$ cat src/rtl/alu_ctrl_mem_stage.sv
// alu_ctrl_mem_stage
// ALU-control decoder plus MEM stage of the 64-bit LEGv8-style pipeline.
// Decodes ALUOp/opcode into a 4-bit ALU operation, resolves branches,
// accesses a 32 x 64-bit data memory and registers the MEM/WB result.
//
// Ports:
//   clk, rst_n            clock, asynchronous active-low reset
//   alu_op, opcode        decoder inputs (ALUOp, instr[31:21])
//   alu_ctrl, alu_ctrl_err  combinational decode result / undecodable flag
//   instr                 MEM-stage instruction, [4:0] = destination reg
//   branch_target         branch address, passed through combinationally
//   alu_result            ALU result and data-memory byte address
//   store_data            data written on stores
//   zero                  ALU zero flag
//   branch, branch_zero, branch_nonzero  B / CBZ / CBNZ controls
//   mem_read, mem_write, mem_to_reg, reg_write  memory / write-back controls
//   branch_target_out, pc_src  combinational branch outputs
//   reg_write_out, wb_data, wb_reg  registered MEM/WB outputs
module alu_ctrl_mem_stage (
   input  logic        clk,
   input  logic        rst_n,
   input  logic [1:0]  alu_op,
   input  logic [10:0] opcode,
   output logic [3:0]  alu_ctrl,
   output logic        alu_ctrl_err,
   input  logic [31:0] instr,
   input  logic [63:0] branch_target,
   input  logic [63:0] alu_result,
   input  logic [63:0] store_data,
   input  logic        zero,
   input  logic        branch,
   input  logic        branch_zero,
   input  logic        branch_nonzero,
   input  logic        mem_read,
   input  logic        mem_write,
   input  logic        mem_to_reg,
   input  logic        reg_write,
   output logic [63:0] branch_target_out,
   output logic        pc_src,
   output logic        reg_write_out,
   output logic [63:0] wb_data,
   output logic [4:0]  wb_reg
);

   localparam int unsigned XLEN      = 64;
   localparam int unsigned MEM_WORDS = 32;
   localparam int unsigned ADDR_W    = 5;
   localparam int unsigned REG_W     = 5;

   localparam logic [3:0] ALU_AND   = 4'b0000;
   localparam logic [3:0] ALU_ORR   = 4'b0001;
   localparam logic [3:0] ALU_ADD   = 4'b0010;
   localparam logic [3:0] ALU_SUB   = 4'b0110;
   localparam logic [3:0] ALU_PASSB = 4'b0111;
   localparam logic [3:0] ALU_NOR   = 4'b1100;

   logic [XLEN-1:0]   r_mem [MEM_WORDS];
   logic [ADDR_W-1:0] w_addr;
   logic [XLEN-1:0]   w_mem_rdata;
   logic [XLEN-1:0]   w_wb_data;
   logic              w_unused_instr;

   // ALU control decode; unmatched codes fall back to ADD and flag an error
   always_comb begin
      alu_ctrl     = ALU_ADD;
      alu_ctrl_err = 1'b0;
      case (alu_op)
         2'b00: alu_ctrl = ALU_ADD;
         2'b01: alu_ctrl = ALU_PASSB;
         2'b10: begin
            case (opcode)
               11'b10001011000: alu_ctrl = ALU_ADD;
               11'b11001011000: alu_ctrl = ALU_SUB;
               11'b10001010000: alu_ctrl = ALU_AND;
               11'b10101010000: alu_ctrl = ALU_ORR;
               11'b11101010000: alu_ctrl = ALU_NOR;
               default:         alu_ctrl_err = 1'b1;
            endcase
         end
         2'b11: begin
            // I-type opcodes are 10 bits wide; opcode[0] belongs to the immediate
            case (opcode[10:1])
               10'b1001000100: alu_ctrl = ALU_ADD;
               10'b1101000100: alu_ctrl = ALU_SUB;
               10'b1001001000: alu_ctrl = ALU_AND;
               10'b1011001000: alu_ctrl = ALU_ORR;
               default:        alu_ctrl_err = 1'b1;
            endcase
         end
         default: alu_ctrl_err = 1'b1;
      endcase
   end

   // Branch resolution, held off while in reset
   assign pc_src = rst_n & (branch | (branch_zero & zero) | (branch_nonzero & ~zero));
   assign branch_target_out = branch_target;

   // Doubleword index; byte offset and bits above 7 are dropped (256-byte wrap)
   assign w_addr      = alu_result[7:3];
   assign w_mem_rdata = r_mem[w_addr];
   assign w_wb_data   = mem_to_reg ? w_mem_rdata : alu_result;

   // Only the destination field of the instruction is needed here
   assign w_unused_instr = ^instr[31:REG_W];

   // Data memory: cleared by reset, written at the clock edge, read asynchronously
   always_ff @(posedge clk or negedge rst_n) begin
      if (!rst_n) begin
         for (int i = 0; i < MEM_WORDS; i++) begin
            r_mem[i] <= '0;
         end
      end else if (mem_write) begin
         r_mem[w_addr] <= store_data;
      end
   end

   // MEM/WB pipeline register
   always_ff @(posedge clk or negedge rst_n) begin
      if (!rst_n) begin
         reg_write_out <= 1'b0;
         wb_data       <= '0;
         wb_reg        <= '0;
      end else begin
         reg_write_out <= reg_write;
         wb_data       <= w_wb_data;
         wb_reg        <= instr[REG_W-1:0];
      end
   end

endmodule

$ cat config.mk
export PLATFORM = ihp-sg13g2
export DESIGN_NAME = alu_ctrl_mem_stage
export DESIGN_NICKNAME = d
export VERILOG_FILES = /design/src/rtl/alu_ctrl_mem_stage.sv
export SDC_FILE = /design/constraint.sdc
export NUM_CORES = 2
export LEC_CHECK = 0
export ABC_AREA = 0
export BUFFER_PORTS_ARGS = -buffer_cell sg13g2_buf_1
export CORE_ASPECT_RATIO = 0.5
export CORE_UTILIZATION = 40
export CTS_BUF_LIST = sg13g2_buf_8
export CTS_CLUSTER_SIZE = 4
export DETAILED_ROUTE_END_ITERATION = 7
export HOLD_SLACK_MARGIN = 0.03
export PLACE_DENSITY = 0.53
export SETUP_SLACK_MARGIN = 0.5
export SLEW_MARGIN = 15
export SYNTH_ARGS = -nofsm -noshare
export SYNTH_HDL_FRONTEND = slang
export SYNTH_SLANG_ARGS = --single-unit
export TNS_END_PERCENT = 10
$ cat constraint.sdc
create_clock -name clk -period 1.8 [get_ports clk]
set_input_delay 0.36 -clock clk [delete_from_list [all_inputs] [get_ports clk]]
set_output_delay 0.36 -clock clk [all_outputs]
set_load 0.02 [all_outputs]
[After elaboration in Yosys (flattened, before gate mapping)]
Index checks and enable logic that the tools add are counted.
Cells by class
  equal/unequal tests: 12
  bitwise operators: 7
  reductions and logical operators: 4
  $lt $le $gt $ge: 2
  mux-type cells: 13
Operator list (count)
  $bwmux W2048: 1
  $bmux W64 S5: 1
  $demux W64 S5: 1
  $mux W64: 4
  $eq A11 B11 Y1 const B: 5
  $eq A10 B10 Y1 const B: 4
  $pmux W4 S4: 2
  $pmux W3 S3: 1
  $ge A6 B6 Y1 const B: 1
  $lt A6 B1 Y1 const B: 1
  $not A5 Y6: 1
  $reduce_or A5 Y1: 1
  $eq A2 B2 Y1 const B: 2
  $reduce_or A4 Y1: 1
  $and A1 B1 Y1: 3
  $eq A2 B1 Y1 const B: 1
  $logic_not A2 Y1: 1
  $mux W1: 2
  $or A1 B1 Y1: 2
  $pmux W1 S2: 1
  $logic_and A1 B1 Y1: 1
  $not A1 Y1: 1
Storage, ports and cells
  output and inout port bits: 140
  logic and storage cells: 73
  register bits: 2118
  input port bits: 247

[Longest topological paths before layout]
  depth in word-level cells: 6
  gate-level depth with buffers: 10
  gate-level depth less buffers: 5

[Least setup slack after synthesis]
No wires, ideal clock.
  path type: input-to-output
  start point: input alu_op[0]
  end point: output alu_ctrl[1]
  stages on the path: 5
  buffers on the path: 1
  setup slack: 268 ps
  data required time: 1440 ps
  data arrival time: 1172 ps
  cells stage by stage: buf_2 > nor4_2 > nand4_1 > nor3_1 > a21oi_1
On the way
  cells in the longest elaborated chain, start to end: 2
  elaborated cells between the ends (all ways): 5
Ends and longest elaborated chain
  start: declaration: RTL line 22  | input logic [1:0] alu_op,
  $eq A2 B2 Y1, or another cell as far along: RTL line 67  | case (alu_op)
  $pmux W4 S4 (*): RTL line 67
  end: declaration: RTL line 24  | output logic [3:0] alu_ctrl,
Mark *: on every way between the ends. The rest lies on a longest branch, timed or not.

[Final worst setup path]
  start point: input opcode[10]
  end point: output alu_ctrl[2]
On the way
  cells in the longest elaborated chain, start to end: 3
  elaborated cells between the ends (all ways): 10
Ends and longest elaborated chain
  start: declaration: RTL line 23  | input logic [10:0] opcode,
  $eq A11 B11 Y1 / $eq A10 B10 Y1 (equally long branches): RTL line 71, 82
  $pmux W4 S4 / $pmux W3 S3 (equally long branches): RTL line 71, 82
  $pmux W4 S4 (*): RTL line 67
Marked as above.

==> flow_summary.yaml <==
timing:
  tightest_slew_ns: 0.500
  drv_fanout: 9
  period_share_pct: 84.6
  finalHoldViolations: 0
  fmax_ghz: 0.656
  setup_viol: 0
  period_needed_ns: 1.52
  finClkSkew_ns: 0.0172
  setup_slack_ns: 0.277
  whs_ns: 0.178
  max-slew-margin-rel_pct: 80.0
  rsz0062_at_grt: "true"
  maxSlewViolCount: 0
die:
  die-area_sq_mm: 0.508
  io_pins: 387
  coreArea_sq_mm: 0.451
  n_tap_cell: 0
  rows: 125
  start_util_pct: 40.5
  die_x_um: 990
  chipHeight_um: 513
global_routing:
  grt_first_pass_wirelength_mm: 669
  grt-ovfl-total: 0
  grt_usage_pct: 11.8
  antenna_found_initial: 3
  grt_pass1_vias: 70600
  grt_start_max_net_pins: 17
layout:
  area_growth_pct: 20.2
  nNetsFinal: 9018
  largest_reg_flops: 2048
  multi_input_area_sq_mm: 0.0656
  drive_gt1_share_pct: 21.4
  fill_cells: 23600
  seq_area_sq_mm: 0.104
cts:
  clockBufferDepth: 4
  clk_pin_slew_ns: 0.02
  cts_made_buffers: 667
  clock_sinks: 2118
  h-tree-depth: 7
  cts_root_buffer: "buf_8"
  clk_latency_ns: 0.55
  cts_tree: "done"
critical_path:
  crit_arrival_ns: 1.16
  slowest_delay_ns: 0.16
  crit_type: "input port to output port"
  crit_path_end_kind: "output port"
  cp_cell_sequence: "buf_1 > nor2b_2 > buf_1 > nand3_1 > o21ai_1 > nand2_1 > o21ai_1 > buf_2"
  worst_ep_required_time_ns: 1.44
  slowest_stage: "o21ai_1"
  critPathMaxFanout: 2
  critPathLaunchType: "input port"
power:
  p_comb_share_pct: 9.5
  sequentialPowerShare_pct: 56.3
  ir_drop_mv: 18.4
  p_clk_share_pct: 34.2
  p_per_area_mw_per_mm2: 636
  p_leak_nw: 16600
  switching_share_pct: 17.5
  power.switching_w: 0.0245
  p_int_w: 0.115
route:
  metal2_length_mm: 235
  wl_metal3_mm: 239
  wl_per_cell_um: 54.1
  metal4_length_mm: 7.24
  drc: 0
  vias: 63900
  wl_mm: 481
  postRouteAntennaNets: 0
  via_per_inst: 7.20
  drt_iter0_drc: 3141
  highest_layer: "Metal5"
  firstDrtPassIters: 5
status:
  outcome: "finished with violations"
  violations: "max-fanout violations"
synthesis:
  synthCells: 6728
  synth_area_leaders: "dfrbpq_1 (57%), mux2_1 (25%), mux4_1 (5.4%)"
  ys_seq_area_share_pct: 56.8
  avgSynthCellArea_sq_um: 27.1
  yosys.area.top_type_share_pct: 56.8
  synth_cell_types: 34
  synth_seq_cells: 2118
  synth_area_leader_cell: "dfrbpq_1"
  syn_area_sq_mm: 0.183
  synth-warning-count: 1
  synth_nets: 6975
worst_hold_path:
  hold_class: "input port to flip-flop"
place:
  hpwl_mm: 358
  routabilityCongestion: 0.469
  dp_slack_ns: -0.687
  io_buffer_count: 230
run:
  maxCapViolations: 0
==> placed cells by master, fill, tap and decap left out <==
| cell | synthesis | final |
|---|---|---|
| nand2b_1 | 17 | 17 |
| nor3_2 | 0 | 2 |
| or2_1 | 4 | 4 |
| nand2_2 | 10 | 10 |
| a21o_1 | 5 | 5 |
| inv_4 | 1 | 1 |
| and4_1 | 102 | 102 |
| inv_8 | 0 | 1 |
| nor2b_1 | 35 | 33 |
| nor4_1 | 11 | 7 |
| and3_1 | 9 | 9 |
| inv_2 | 1 | 4 |
| dfrbpq_1 | 2118 | 2108 |
| nand4_1 | 20 | 20 |
| nor2_1 | 7 | 6 |
| nor2_2 | 33 | 34 |
| o21ai_1 | 31 | 31 |
| buf_4 | 140 | 146 |
| mux2_1 | 2521 | 2521 |
| a21oi_2 | 0 | 1 |
| dlygate4sd3_1 | 0 | 123 |
| inv_1 | 66 | 63 |
| nor4_2 | 1 | 5 |
| antennanp | 0 | 4 |
| a22oi_1 | 208 | 208 |
| nor2b_2 | 4 | 6 |
| dfrbpq_2 | 0 | 10 |
| nor3_1 | 3 | 1 |
| a221oi_1 | 56 | 56 |
| buf_8 | 264 | 1218 |
| buf_16 | 41 | 143 |
| xnor2_1 | 1 | 1 |
| buf_2 | 31 | 319 |
| mux4_1 | 261 | 261 |
| nand2_1 | 106 | 106 |
| nand3_1 | 144 | 144 |
| buf_1 | 338 | 1016 |
| a21oi_1 | 70 | 69 |
| and2_1 | 64 | 64 |
| nand3b_1 | 5 | 5 |
==> through the flow <==
step                      std cells  util [%]  power, W  TNS [ns]  instance area, sq um
after global placement         7958      44.0    0.0910    -65.27                198000
after CTS                      8863      48.5     0.139         0                219000
after floorplan                6728         -    0.0869         0                183000
after global routing           8880      48.6     0.143         0                219000
final                          8884      48.6     0.140         0                219000
after detailed placement       7969      44.0    0.0918   -104.30                199000
==> Yosys cell counts (all sizes together) <==
| master | n |
|---|---|
| a21o | 5 |
| nor2b | 39 |
| mux4 | 261 |
| dfrbpq | 2118 |
| nand3 | 144 |
| o21ai | 31 |
| a221oi | 56 |
| a21oi | 70 |
| nor2 | 40 |
| inv | 68 |
| nor3 | 3 |
| buf | 814 |
| and4 | 102 |
| nand3b | 5 |
| mux2 | 2521 |
| nor4 | 12 |
| and2 | 64 |
| or2 | 4 |
| a22oi | 208 |
| nand4 | 20 |
| and3 | 9 |
| nand2b | 17 |
| xnor2 | 1 |
| nand2 | 116 |
==> path summary, 6_finish.rpt <==
path	start	endpoint	slack (ns)	depth (start not counted)
max	opcode[10]	alu_ctrl[2]	0.28	8
min	store_data[54]	r_mem[54]$_DFFE_PN0P_	0.18	2
max reg2reg	r_mem[1826]$_DFFE_PN0P_	wb_data[34]$_DFF_PN0_	0.34	6
min reg2reg	r_mem[1008]$_DFFE_PN0P_	r_mem[1008]$_DFFE_PN0P_	0.31	1
max in group asynchronous	rst_n	r_mem[852]$_DFFE_PN0P_	0.51	9
min in group asynchronous	rst_n	r_mem[1762]$_DFFE_PN0P_	0.24	3
==> cells by family after synthesis <==
logic type      count (synthesis)  share of synthesized area (%)
buf+inv                       882                           7.25
mux                          2782                           30.5
compound gates                370                           2.22
flops                        2118                           56.8
simple gates                  575                           3.17
xor+xnor                        1                        0.00795
==> area by class of cell <==
type | count | area share [%]
antenna | 4 | 0.00992
clock buffer | 777 | 8.35
inverter | 68 | 0.179
clock inverter | 1 | 0.00331
timing repair buffer | 2188 | 14.3
sequential | 2118 | 47.3
multi-input combinational | 3728 | 29.9
==> metal layers <==
layer / up-vias / track usage [%]
Metal3: 987 / 21.4
Metal2: 32100 / 25.7
Metal1: 30800 / -
Metal5: - / 0
Metal4: 20 / 0.184
==> critical path, delay by kind of cell <==
family	cells	cell delay, ns
AND/OR/NAND/NOR	3	0.31
buffers and inverters	3	0.26
AO/OA/AOI/OAI	2	0.21
==> power by group through the flow <==
stage / registers [W] / logic (W) / clock network, W
final: 0.0786 / 0.0132 / 0.0477
after global routing: 0.0791 / 0.0141 / 0.0498
after CTS: 0.0785 / 0.0131 / 0.0475
after detailed placement: 0.0789 / 0.0128 / 0
after global placement: 0.0785 / 0.0126 / 0
after floorplan: 0.0778 / 0.00910 / 0
==> repair_timing <==
item / 4_1_cts / 5_1_grt
resized for setup: 22 / 45
pin swaps: 8 / 6
endpoints found under the setup margin: 156 / 185
hold buffers: 114 / 9
hold endpoints to repair: 243 / 18
setup buffers: 2 / 8
Power figures use the tool's default switching activity.
